$ cat src/rtl/alu_pkg.sv
// rtl/alu_pkg.sv - shared opcode/funct encodings, flag bit indices and FSM states for alu_mdu
package alu_pkg;

  localparam logic [5:0] OP_RTYPE = 6'h00;
  localparam logic [5:0] OP_BEQ   = 6'h04;
  localparam logic [5:0] OP_BNE   = 6'h05;
  localparam logic [5:0] OP_ADDI  = 6'h08;
  localparam logic [5:0] OP_ADDIU = 6'h09;
  localparam logic [5:0] OP_SLTI  = 6'h0A;
  localparam logic [5:0] OP_SLTIU = 6'h0B;
  localparam logic [5:0] OP_ANDI  = 6'h0C;
  localparam logic [5:0] OP_ORI   = 6'h0D;
  localparam logic [5:0] OP_XORI  = 6'h0E;
  localparam logic [5:0] OP_LW    = 6'h23;
  localparam logic [5:0] OP_SW    = 6'h2B;

  localparam logic [5:0] FN_SLL   = 6'h00;
  localparam logic [5:0] FN_SRL   = 6'h02;
  localparam logic [5:0] FN_SRA   = 6'h03;
  localparam logic [5:0] FN_SLLV  = 6'h04;
  localparam logic [5:0] FN_SRLV  = 6'h06;
  localparam logic [5:0] FN_SRAV  = 6'h07;
  localparam logic [5:0] FN_MFHI  = 6'h10;
  localparam logic [5:0] FN_MFLO  = 6'h12;
  localparam logic [5:0] FN_MULT  = 6'h18;
  localparam logic [5:0] FN_MULTU = 6'h19;
  localparam logic [5:0] FN_DIV   = 6'h1A;
  localparam logic [5:0] FN_DIVU  = 6'h1B;
  localparam logic [5:0] FN_ADD   = 6'h20;
  localparam logic [5:0] FN_ADDU  = 6'h21;
  localparam logic [5:0] FN_SUB   = 6'h22;
  localparam logic [5:0] FN_SUBU  = 6'h23;
  localparam logic [5:0] FN_AND   = 6'h24;
  localparam logic [5:0] FN_OR    = 6'h25;
  localparam logic [5:0] FN_XOR   = 6'h26;
  localparam logic [5:0] FN_NOR   = 6'h27;
  localparam logic [5:0] FN_SLT   = 6'h2A;
  localparam logic [5:0] FN_SLTU  = 6'h2B;

  localparam int FLAG_ZERO = 2;
  localparam int FLAG_NEG  = 1;
  localparam int FLAG_OVF  = 0;

  localparam logic MD_MUL = 1'b0;
  localparam logic MD_DIV = 1'b1;

  typedef enum logic [1:0] {
    ST_IDLE = 2'd0,
    ST_MUL  = 2'd1,
    ST_DIV  = 2'd2,
    ST_DONE = 2'd3
  } state_t;

endpackage

$ cat src/rtl/alu_mdu_iter.sv
// rtl/alu_mdu_iter.sv - iterative shift-add multiplier / restoring divider on operand magnitudes,
// one bit per cycle for WIDTH cycles, signs restored on the hi/lo outputs
module alu_mdu_iter
  import alu_pkg::*;
#(
  parameter int WIDTH = 32
) (
  input  logic             clk,
  input  logic             rst_n,
  input  logic             start,
  input  logic             sgn,
  input  logic             op,
  input  logic [WIDTH-1:0] a,
  input  logic [WIDTH-1:0] b,
  output logic             done,
  output logic [WIDTH-1:0] hi,
  output logic [WIDTH-1:0] lo
);

  localparam int CW = $clog2(WIDTH);
  localparam logic [CW-1:0] LAST = CW'(WIDTH - 1);

  logic             run, op_r, neg_lo, neg_hi, div0;
  logic [CW-1:0]    cnt;
  logic [WIDTH-1:0] acc, q, m;
  logic             a_neg, b_neg, div_ok;
  logic [WIDTH-1:0] mag_a, mag_b;
  logic [WIDTH:0]   mul_sum, div_sh, div_diff;
  logic [2*WIDTH-1:0] prod;

  assign a_neg = sgn & a[WIDTH-1];
  assign b_neg = sgn & b[WIDTH-1];
  assign mag_a = a_neg ? -a : a;
  assign mag_b = b_neg ? -b : b;

  // acc holds the partial product (mul) or the running remainder (div); q the multiplier/quotient
  assign mul_sum  = {1'b0, acc} + (q[0] ? {1'b0, m} : '0);
  assign div_sh   = {acc, q[WIDTH-1]};
  assign div_ok   = div_sh >= {1'b0, m};
  assign div_diff = div_sh - {1'b0, m};

  assign prod = neg_lo ? -{acc, q} : {acc, q};
  assign done = run && (cnt == LAST);
  assign hi   = (op_r == MD_DIV) ? (neg_hi ? -acc : acc) : prod[2*WIDTH-1:WIDTH];
  assign lo   = (op_r == MD_DIV) ? (div0 ? '1 : (neg_lo ? -q : q)) : prod[WIDTH-1:0];

  always_ff @(posedge clk or negedge rst_n) begin
    if (!rst_n) begin
      run    <= 1'b0;
      cnt    <= '0;
      op_r   <= MD_MUL;
      neg_lo <= 1'b0;
      neg_hi <= 1'b0;
      div0   <= 1'b0;
      acc    <= '0;
      q      <= '0;
      m      <= '0;
    end else if (start) begin
      run    <= 1'b1;
      cnt    <= '0;
      op_r   <= op;
      neg_lo <= a_neg ^ b_neg;
      neg_hi <= a_neg;
      div0   <= (op == MD_DIV) && (b == '0);
      acc    <= '0;
      q      <= mag_a;
      m      <= mag_b;
    end else if (run) begin
      if (op_r == MD_DIV) begin
        acc <= div_ok ? div_diff[WIDTH-1:0] : div_sh[WIDTH-1:0];
        q   <= {q[WIDTH-2:0], div_ok};
      end else begin
        {acc, q} <= {mul_sum, q[WIDTH-1:1]};
      end
      cnt <= cnt + CW'(1);
      if (cnt == LAST) run <= 1'b0;
    end
  end

endmodule

$ cat src/rtl/alu_mdu.sv
// rtl/alu_mdu.sv - EX-stage ALU with registered result, HI/LO mul/div and one-entry output buffer;
// ALU_FAST_MUL_EN selects a single-cycle multiplier (divide stays iterative)
module alu_mdu
  import alu_pkg::*;
#(
  parameter int WIDTH   = 32,
  parameter int SHAMT_W = 5
) (
  input  logic             clk,
  input  logic             rst_n,
  input  logic             in_valid,
  output logic             in_ready,
  input  logic [31:0]      instruction,
  input  logic [WIDTH-1:0] reg_a,
  input  logic [WIDTH-1:0] reg_b,
  output logic             out_valid,
  input  logic             out_ready,
  output logic [WIDTH-1:0] result,
  output logic [2:0]       flags,
  output logic             busy
);

  state_t state, state_next;
  logic [WIDTH-1:0] hi_r, lo_r;
  logic [5:0] opcode, funct;
  logic [SHAMT_W-1:0] shamt, shamt_v;
  logic signed [15:0] imm16;
  logic [WIDTH-1:0] imm_s, imm_z, sum_ab, diff_ab, sum_ai;
  logic ovf_add, ovf_sub, ovf_addi, lt_s, lt_u, lt_si, lt_ui;
  logic accept, is_md, md_div, md_sgn;
  logic [WIDTH-1:0] alu_res;
  logic [2:0] alu_flags;
  logic iter_start, iter_done;
  logic [WIDTH-1:0] iter_hi, iter_lo, md_hi, md_lo;
  logic unused_bits;

  assign opcode  = instruction[31:26];
  assign funct   = instruction[5:0];
  assign shamt   = instruction[6 +: SHAMT_W];
  assign shamt_v = reg_a[SHAMT_W-1:0];
  assign imm16   = instruction[15:0];
  assign imm_s   = WIDTH'(imm16);
  assign imm_z   = WIDTH'(instruction[15:0]);
  assign unused_bits = ^instruction[25:16];

  assign sum_ab   = reg_a + reg_b;
  assign diff_ab  = reg_a - reg_b;
  assign sum_ai   = reg_a + imm_s;
  assign ovf_add  = (reg_a[WIDTH-1] == reg_b[WIDTH-1]) && (sum_ab[WIDTH-1] != reg_a[WIDTH-1]);
  assign ovf_sub  = (reg_a[WIDTH-1] != reg_b[WIDTH-1]) && (diff_ab[WIDTH-1] != reg_a[WIDTH-1]);
  assign ovf_addi = (reg_a[WIDTH-1] == imm_s[WIDTH-1]) && (sum_ai[WIDTH-1] != reg_a[WIDTH-1]);
  assign lt_s     = $signed(reg_a) < $signed(reg_b);
  assign lt_u     = reg_a < reg_b;
  assign lt_si    = $signed(reg_a) < $signed(imm_s);
  assign lt_ui    = reg_a < imm_s;

  assign in_ready = (state == ST_IDLE) && (!out_valid || out_ready);
  assign accept   = in_valid && in_ready;
  assign busy     = (state == ST_MUL) || (state == ST_DIV);

  always_comb begin
    alu_res   = '0;
    alu_flags = '0;
    is_md     = 1'b0;
    md_div    = 1'b0;
    md_sgn    = 1'b0;
    case (opcode)
      OP_RTYPE: begin
        case (funct)
          FN_SLL:   alu_res = reg_b << shamt;
          FN_SRL:   alu_res = reg_b >> shamt;
          FN_SRA:   alu_res = $signed(reg_b) >>> shamt;
          FN_SLLV:  alu_res = reg_b << shamt_v;
          FN_SRLV:  alu_res = reg_b >> shamt_v;
          FN_SRAV:  alu_res = $signed(reg_b) >>> shamt_v;
          FN_MFHI:  alu_res = hi_r;
          FN_MFLO:  alu_res = lo_r;
          FN_MULT:  begin is_md = 1'b1; md_sgn = 1'b1; end
          FN_MULTU: is_md = 1'b1;
          FN_DIV:   begin is_md = 1'b1; md_div = 1'b1; md_sgn = 1'b1; end
          FN_DIVU:  begin is_md = 1'b1; md_div = 1'b1; end
          FN_ADD:   begin alu_res = sum_ab; alu_flags[FLAG_OVF] = ovf_add; end
          FN_ADDU:  alu_res = sum_ab;
          FN_SUB:   begin alu_res = diff_ab; alu_flags[FLAG_OVF] = ovf_sub; end
          FN_SUBU:  alu_res = diff_ab;
          FN_AND:   alu_res = reg_a & reg_b;
          FN_OR:    alu_res = reg_a | reg_b;
          FN_XOR:   alu_res = reg_a ^ reg_b;
          FN_NOR:   alu_res = ~(reg_a | reg_b);
          FN_SLT:   begin alu_res = WIDTH'(lt_s); alu_flags[FLAG_NEG] = lt_s; end
          FN_SLTU:  begin alu_res = WIDTH'(lt_u); alu_flags[FLAG_NEG] = lt_u; end
          default:  ;
        endcase
      end
      OP_ADDI:  begin alu_res = sum_ai; alu_flags[FLAG_OVF] = ovf_addi; end
      OP_ADDIU: alu_res = sum_ai;
      OP_SLTI:  begin alu_res = WIDTH'(lt_si); alu_flags[FLAG_NEG] = lt_si; end
      OP_SLTIU: begin alu_res = WIDTH'(lt_ui); alu_flags[FLAG_NEG] = lt_ui; end
      OP_ANDI:  alu_res = reg_a & imm_z;
      OP_ORI:   alu_res = reg_a | imm_z;
      OP_XORI:  alu_res = reg_a ^ imm_z;
      OP_LW, OP_SW: alu_res = sum_ai;
      OP_BEQ:   begin alu_res = diff_ab; alu_flags[FLAG_ZERO] = (reg_a == reg_b); end
      OP_BNE:   begin alu_res = diff_ab; alu_flags[FLAG_ZERO] = (reg_a != reg_b); end
      default:  ;
    endcase
  end

`ifdef ALU_FAST_MUL_EN
  logic md_mul;
  logic [2*WIDTH-1:0] fast_prod, ext_a, ext_b;

  assign ext_a = {{WIDTH{md_sgn & reg_a[WIDTH-1]}}, reg_a};
  assign ext_b = {{WIDTH{md_sgn & reg_b[WIDTH-1]}}, reg_b};

  always_ff @(posedge clk or negedge rst_n) begin
    if (!rst_n) begin
      md_mul    <= 1'b0;
      fast_prod <= '0;
    end else if (accept && is_md) begin
      md_mul    <= !md_div;
      fast_prod <= ext_a * ext_b;
    end
  end

  assign iter_start = accept && md_div;
  assign md_hi = md_mul ? fast_prod[2*WIDTH-1:WIDTH] : iter_hi;
  assign md_lo = md_mul ? fast_prod[WIDTH-1:0] : iter_lo;
`else
  assign iter_start = accept && is_md;
  assign md_hi = iter_hi;
  assign md_lo = iter_lo;
`endif

  alu_mdu_iter #(.WIDTH(WIDTH)) u_iter (
    .clk   (clk),
    .rst_n (rst_n),
    .start (iter_start),
    .sgn   (md_sgn),
    .op    (md_div),
    .a     (reg_a),
    .b     (reg_b),
    .done  (iter_done),
    .hi    (iter_hi),
    .lo    (iter_lo)
  );

  always_comb begin
    state_next = state;
    case (state)
      ST_IDLE: if (accept && is_md) state_next = md_div ? ST_DIV : ST_MUL;
`ifdef ALU_FAST_MUL_EN
      ST_MUL:  state_next = ST_DONE;
`else
      ST_MUL:  if (iter_done) state_next = ST_DONE;
`endif
      ST_DIV:  if (iter_done) state_next = ST_DONE;
      ST_DONE: state_next = ST_IDLE;
      default: state_next = ST_IDLE;
    endcase
  end

  // DONE never overlaps an accept, so the buffer is free when a mul/div result lands
  always_ff @(posedge clk or negedge rst_n) begin
    if (!rst_n) begin
      state     <= ST_IDLE;
      hi_r      <= '0;
      lo_r      <= '0;
      out_valid <= 1'b0;
      result    <= '0;
      flags     <= '0;
    end else begin
      state <= state_next;
      if (state == ST_DONE) begin
        hi_r <= md_hi;
        lo_r <= md_lo;
      end
      if (accept && !is_md) begin
        out_valid <= 1'b1;
        result    <= alu_res;
        flags     <= alu_flags;
      end else if (state == ST_DONE) begin
        out_valid <= 1'b1;
        result    <= md_lo;
        flags     <= '0;
      end else if (out_ready) begin
        out_valid <= 1'b0;
      end
    end
  end

endmodule

$ cat config.mk
export PLATFORM = ihp-sg13g2
export DESIGN_NAME = alu_mdu
export DESIGN_NICKNAME = d
export VERILOG_FILES = /design/src/rtl/alu_pkg.sv /design/src/rtl/alu_mdu_iter.sv /design/src/rtl/alu_mdu.sv
export SDC_FILE = /design/constraint.sdc
export NUM_CORES = 2
export LEC_CHECK = 0
export BUFFER_PORTS_ARGS = -buffer_cell sg13g2_buf_2
export CORE_MARGIN = 20
export CORE_UTILIZATION = 64
export CTS_CLUSTER_SIZE = 4
export DETAILED_ROUTE_END_ITERATION = 12
export PLACE_DENSITY = 0.82
export SLEW_MARGIN = 20
export SYNTH_ARGS = -nofsm -noshare
export SYNTH_HDL_FRONTEND = slang
export SYNTH_HIERARCHICAL = 1
export SYNTH_SLANG_ARGS = --single-unit
$ cat constraint.sdc
create_clock -name clk -period 3.15 [get_ports clk]
set_input_delay 0.315 -clock clk [delete_from_list [all_inputs] [get_ports clk]]
set_output_delay 0.315 -clock clk [all_outputs]
set_load 0.02 [all_outputs]
After elaboration in Yosys (flattened, before gate mapping)
Index checks and enable logic that the tools add are counted.
{"block": "op_classes", "n_addsub": 11, "n_lt_le_gt_ge": 5, "eq_ne": 46, "n_shift": 6, "mux": 45, "n_bitwise": 10, "reduce_logical": 29}
{"cell": "2-to-1 mux 32 bit", "count": 17}
{"cell": "case mux 32 bit (16 select lines)", "count": 1}
{"cell": "case mux 32 bit (8 select lines)", "count": 1}
{"cell": "negation 32 bit", "count": 4}
{"cell": "less-than comparator 32 bit", "count": 3}
{"cell": "== test 6 bit, second input constant", "count": 12}
{"cell": "adder 32 bit", "count": 2}
{"cell": "2-to-1 mux 64 bit", "count": 1}
{"cell": "negation 64 bit", "count": 1}
{"cell": "<< shifter 32 x 5 -> 32 bit", "count": 2}
{"cell": ">> shifter 32 x 5 -> 32 bit", "count": 2}
{"cell": ">>> shifter 32 x 5 -> 32 bit", "count": 2}
{"cell": "subtractor 32 bit", "count": 2}
{"cell": "== test 6 x 4 -> 1 bit, second input constant", "count": 7}
{"cell": "== test 6 x 5 -> 1 bit, second input constant", "count": 6}
{"cell": "adder 32 x 32 -> 33 bit", "count": 1}
{"cell": ">= comparator 33 x 32 -> 1 bit", "count": 1}
{"cell": "AND 32 x 16 -> 32 bit", "count": 1}
{"cell": "AND 32 bit", "count": 1}
{"cell": "== test 32 bit", "count": 1}
{"cell": "logical NOT 32 bit", "count": 1}
{"cell": "less-than comparator 32 x 16 -> 1 bit", "count": 1}
{"cell": "inequality test 32 bit", "count": 1}
{"cell": "NOT 32 bit", "count": 1}
{"cell": "other kinds (33)", "count": 80}
{"block": "word_totals", "ff_bits": 208, "inputBits": 100, "output_inout_bits": 38, "word_cells": 167}

Logic depth before layout (Yosys ltp)
{"block": "depth", "depth_word": 7, "mapped_depth": 22, "mapped_depth_nobuf": 17}

Hierarchy
Netlist, hierarchy kept.
{"mod": "alu_mdu", "n_inst": 1, "cells_each": 2656, "area_per_inst_um2": 34499.3, "seq_area_each_um2": 4996.9}
{"mod": "alu_mdu_iter", "n_inst": 1, "cells_each": 1946, "area_per_inst_um2": 23611.4, "seq_area_each_um2": 5192.8}

Least setup slack after synthesis
Ideal clock, no wire load.
{"block": "synth_path", "path_kind": "in2reg", "startpoint": "input port reg_b[1]", "endpoint": "register u_iter.m[31]", "setup_time_ns": 0.118, "t_arrival_ns": 2.628, "slack_ns": 0.404, "stages": 22, "path_buffers": 6, "cell_sequence": "buf_4 > or4_1 > buf_2 > nor4_2 > nand4_1 > or2_1 > buf_2 > or4_1 > buf_4 > nor3_2 > nand2b_2 > nor3_2 > nand2b_2 > nor4_2 > nand2b_2 > or3_1 > buf_4 > or4_1 > buf_2 > or3_1 > a21oi_2 > mux2_1"}
{"block": "synth_via", "elab_chain_cells": 2}
{"item": "start, declared", "line_no": "alu_mdu.sv:15", "rtl": "input logic [WIDTH-1:0] reg_b,"}
{"item": "negation 32 bit", "line_no": "alu_mdu_iter.sv:34", "rtl": "assign mag_b = b_neg ? -b : b;"}
{"item": "2-to-1 mux 32 bit", "line_no": "alu_mdu_iter.sv:34"}
{"item": "end signal, assigned", "line_no": "alu_mdu_iter.sv:67", "rtl": "m <= mag_b;"}
{"item": "end, declared", "line_no": "alu_mdu_iter.sv:25", "rtl": "logic [WIDTH-1:0] acc, q, m;"}
No other way between the ends.
A chain may end at the register's enable or synchronous reset.

Final worst setup path
{"block": "layout_path", "startpoint": "register u_iter.q[3]", "endpoint": "register hi_r[31]"}
{"block": "layout_via", "elab_chain_cells": 3}
{"item": "start, declared", "line_no": "alu_mdu_iter.sv:25"}
{"item": "start signal, assigned", "line_no": "alu_mdu_iter.sv:66", "rtl": "q <= mag_a;"}
{"item": "start signal, assigned", "line_no": "alu_mdu_iter.sv:71", "rtl": "q <= {q[WIDTH-2:0], div_ok};"}
{"item": "start signal, assigned", "line_no": "alu_mdu_iter.sv:73", "rtl": "{acc, q} <= {mul_sum, q[WIDTH-1:1]};"}
{"item": "negation 64 bit", "line_no": "alu_mdu_iter.sv:42", "rtl": "assign prod = neg_lo ? -{acc, q} : {acc, q};"}
{"item": "2-to-1 mux 64 bit", "line_no": "alu_mdu_iter.sv:42"}
{"item": "2-to-1 mux 32 bit", "line_no": "alu_mdu_iter.sv:44", "rtl": "assign hi = (op_r == MD_DIV) ? (neg_hi ? -acc : acc) : prod[2*WIDTH-1:WIDTH];"}
{"item": "named net iter_hi[31]", "line_no": "alu_mdu.sv:34", "rtl": "logic [WIDTH-1:0] iter_hi, iter_lo, md_hi, md_lo;"}
{"item": "end signal, assigned", "line_no": "alu_mdu.sv:175", "rtl": "hi_r <= md_hi;"}
{"item": "end, declared", "line_no": "alu_mdu.sv:24", "rtl": "logic [WIDTH-1:0] hi_r, lo_r;"}
The timed path passes the listed nets, and every way through them passes these cells.

==> results.ini <==
[synthesis]
synth_compound_area_share_pct=21.9
postSynthCellCount=4602
synth_top_area_cell=dfrbpq_1
synthSimpleGateAreaFrac_pct=24.7
ys_ff_latch=208
synth_warnings=4
synthTopCellsByArea=dfrbpq_1 18%, mux2_1 7.1%, a21oi_1 7.0%
synth_flop_cell=dfrbpq_1
synth_comb_area_leader=simple AND/OR/NAND/NOR gates
synth_cell_type_count=43
synth_top_area_share_pct=17.5
ys_seq_area_share_pct=17.5
synth_nets=4702
synth-xor-area-share_pct=9.87
synthMuxAreaShare_pct=12.9
synth.cell_area_mm2=0.0581
syn_area_per_cell_um2=12.6

[clock_network]
tritoncts=built
path_clk_slew_ps=20
clockBufferDepth=3
htree_levels=3
cts_inserted_buffers=61
cts_sinks=208
cts_root_buf=buf_16
clk_latency_ps=290

[detailed_routing]
drc=0
viasPerCell=7.80
wl_per_cell_um=37.2
routed_wl_mm=180
drt_first_pass_iters=5
dr.first_iter.drc_count=4908
ant_nets=0
wl_metal2_mm=69.3
wl_metal3_mm=72.9
wl_metal4_mm=33.6
vias=37825

[critical_path]
reg2reg_depth=19
critPathRequiredTime_ps=3310
r2r-start=u_iter/q[3]
cp-end-kind=flip-flop
worstPathArrival_ps=3220
cp_max_fo=5
start_kind=flip-flop
r2r_end=hi_r[31]
r2r_slack_ps=90
worstSetupPathType=reg2reg

[sta]
setup_tns_ps=0
finClkSkew_ps=10.8
worst_slack_ps=88.3
max_freq_mhz=327
hold_viol=0
worst_pin_slew_ps=688
rsz0062_at_grt=true
drv_fanout=0
setup_viol=0
fin_crit_ps=3060
holdWs_ps=251
period_share_pct=97.2
slew_headroom_pct=72.6
drv_slew=0

[placement]
placed_area_mm2=0.0577
gp_congestion=0.763
port_buffers=127
dp_hpwl_mm=146
dp_slack_ps=16.9

[cells_and_area]
areaGrowthSynthToFinish_pct=4.64
seq_area_mm2=0.0102
nets=4949
layout_common_cells=621 x buf_1, 448 x a21oi_1, 446 x o21ai_1
multi_input_area_mm2=0.0403
layout-drive-gt1-share_pct=7.32
stdcell_area_mm2=0.0608
final_common_cell=buf_1
layout.filler_cells=4519
num_antenna_cells=0

[global_routing]
antenna_found_initial=0
track_usage_pct=19.3
grt_pass1_wl_mm=259
gr-total-overflow=0
grt_max_degree=9
grt_pass1_vias=34059

[hold_path]
holdPathStages=3
min_path_type=in2reg
hold_path_end=out_valid
worstHoldStart=out_ready

[floorplanning]
chipHeight_um=341
coreArea_mm2=0.0899
die_area_mm2=0.117
start_util_pct=64.7
rows=79
die_x_um=341
nWellTaps=0
boundaryPins=138

[power_and_ir_drop]
vdd_drop_max_v=0.00491
total_power_mw=10.7
p_per_area_mw_per_mm2=176
power_leakage_nw=2190

[flow_run]
maxCapViolCount=0

[outcome]
status=completed

power breakdown:
part / switching [mW] / internal (mW)
Combinational: 1.67 / 1.02
Clock: 1.16 / 2.98
Sequential: 0.134 / 3.69
worst max-delay path, stage by stage, from the launching register on:
cell	delay (ps)
dfrbpq_1	220
or4_1	270
or4_1	260
nor4_2	150
nand2_2	90
or4_1	230
nor3_2	130
buf_8	110
a21oi_2	110
nor3_2	140
and2_2	140
and2_2	140
nand4_1	120
buf_2	120
nor4_2	130
nand2b_2	80
nand2b_2	130
o21ai_1	120
xnor2_1	130
mux2_1	120
synth_stat cells, types with 3 or more instances:
library cell / instances
buf_8: 67
nand4_1: 62
nand2_1: 412
buf_4: 62
nor4_1: 32
xnor2_1: 249
mux2_1: 227
a21oi_1: 448
or3_1: 20
a221oi_1: 146
nor2b_1: 68
dfrbpq_1: 208
a21o_1: 80
or3_2: 3
buf_1: 386
xor2_1: 146
inv_1: 141
nor3_1: 106
a21oi_2: 13
nor3_2: 16
and3_1: 26
inv_2: 7
nand2_2: 3
buf_16: 10
and2_2: 3
o21ai_1: 446
or2_2: 3
buf_2: 117
nor2_1: 432
and4_1: 17
nor2_2: 7
mux4_1: 88
a22oi_1: 121
nand3b_1: 16
or2_1: 42
nor4_2: 17
nand2b_2: 8
nand3_1: 131
or4_1: 16
and2_1: 107
nand2b_1: 89
state kept, by name, summed over array words and instances, names as in the netlist, 2 cells and up:
| signal | flops |
|---|---|
| flags | 3 |
| hi_r | 32 |
| lo_r | 32 |
| result | 32 |
| state | 2 |
| u_iter/acc | 32 |
| u_iter/cnt | 5 |
| u_iter/m | 32 |
| u_iter/q | 32 |
cells by family after synthesis:
family          after synthesis
compound gates             1254
xor+xnor                    395
buf+inv                     792
flops                       208
mux                         315
simple gates               1638
timing repair:
action,in CTS,in global routing
hold buffers,0,0
pin swaps,0,11
endpoints found under the setup margin,1,22
resized for setup,0,3
setup buffers,2,15
metrics by stage:
step	std cells	util, %
after floorplan	4602	-
after global placement	4768	64.2
after detailed placement	4769	64.2
after CTS	4836	67.5
after global routing	4851	67.7
final	4851	67.7
layout make-up:
cell class | count | area share, %
Multi-Input combinational cell | 3602 | 66.3
Sequential cell | 208 | 16.8
Clock buffer | 65 | 4.85
Timing Repair Buffer | 826 | 10.7
Inverter | 150 | 1.38
how the worst max path moves through the flow:
| stage | from | end | slack (ps) | cells past startpoint |
|---|---|---|---|---|
| 2_1_floorplan | reg_b[1] | u_iter/m[31] | 400 | 22 |
| 3_3_place_gp | u_iter/q[2] | hi_r[31] | 140 | 17 |
| 3_5_place_dp | u_iter/q[2] | hi_r[31] | 20 | 17 |
| 4_1_cts | u_iter/q[3] | hi_r[31] | 30 | 18 |
| 5_1_grt | u_iter/q[3] | hi_r[31] | -90 | 19 |
| 6_report | u_iter/q[3] | hi_r[31] | 90 | 19 |
metal layers:
metal   share of wire (%)  track usage, %  vias to the layer above
Metal1                  -               -                    16714
Metal2                 38            43.0                    17312
Metal3                 40            28.4                     3415
Metal4                 19            6.86                      384
Metal5                2.5            1.07                        -
No activity file was read; power rests on OpenSTA's default activity.
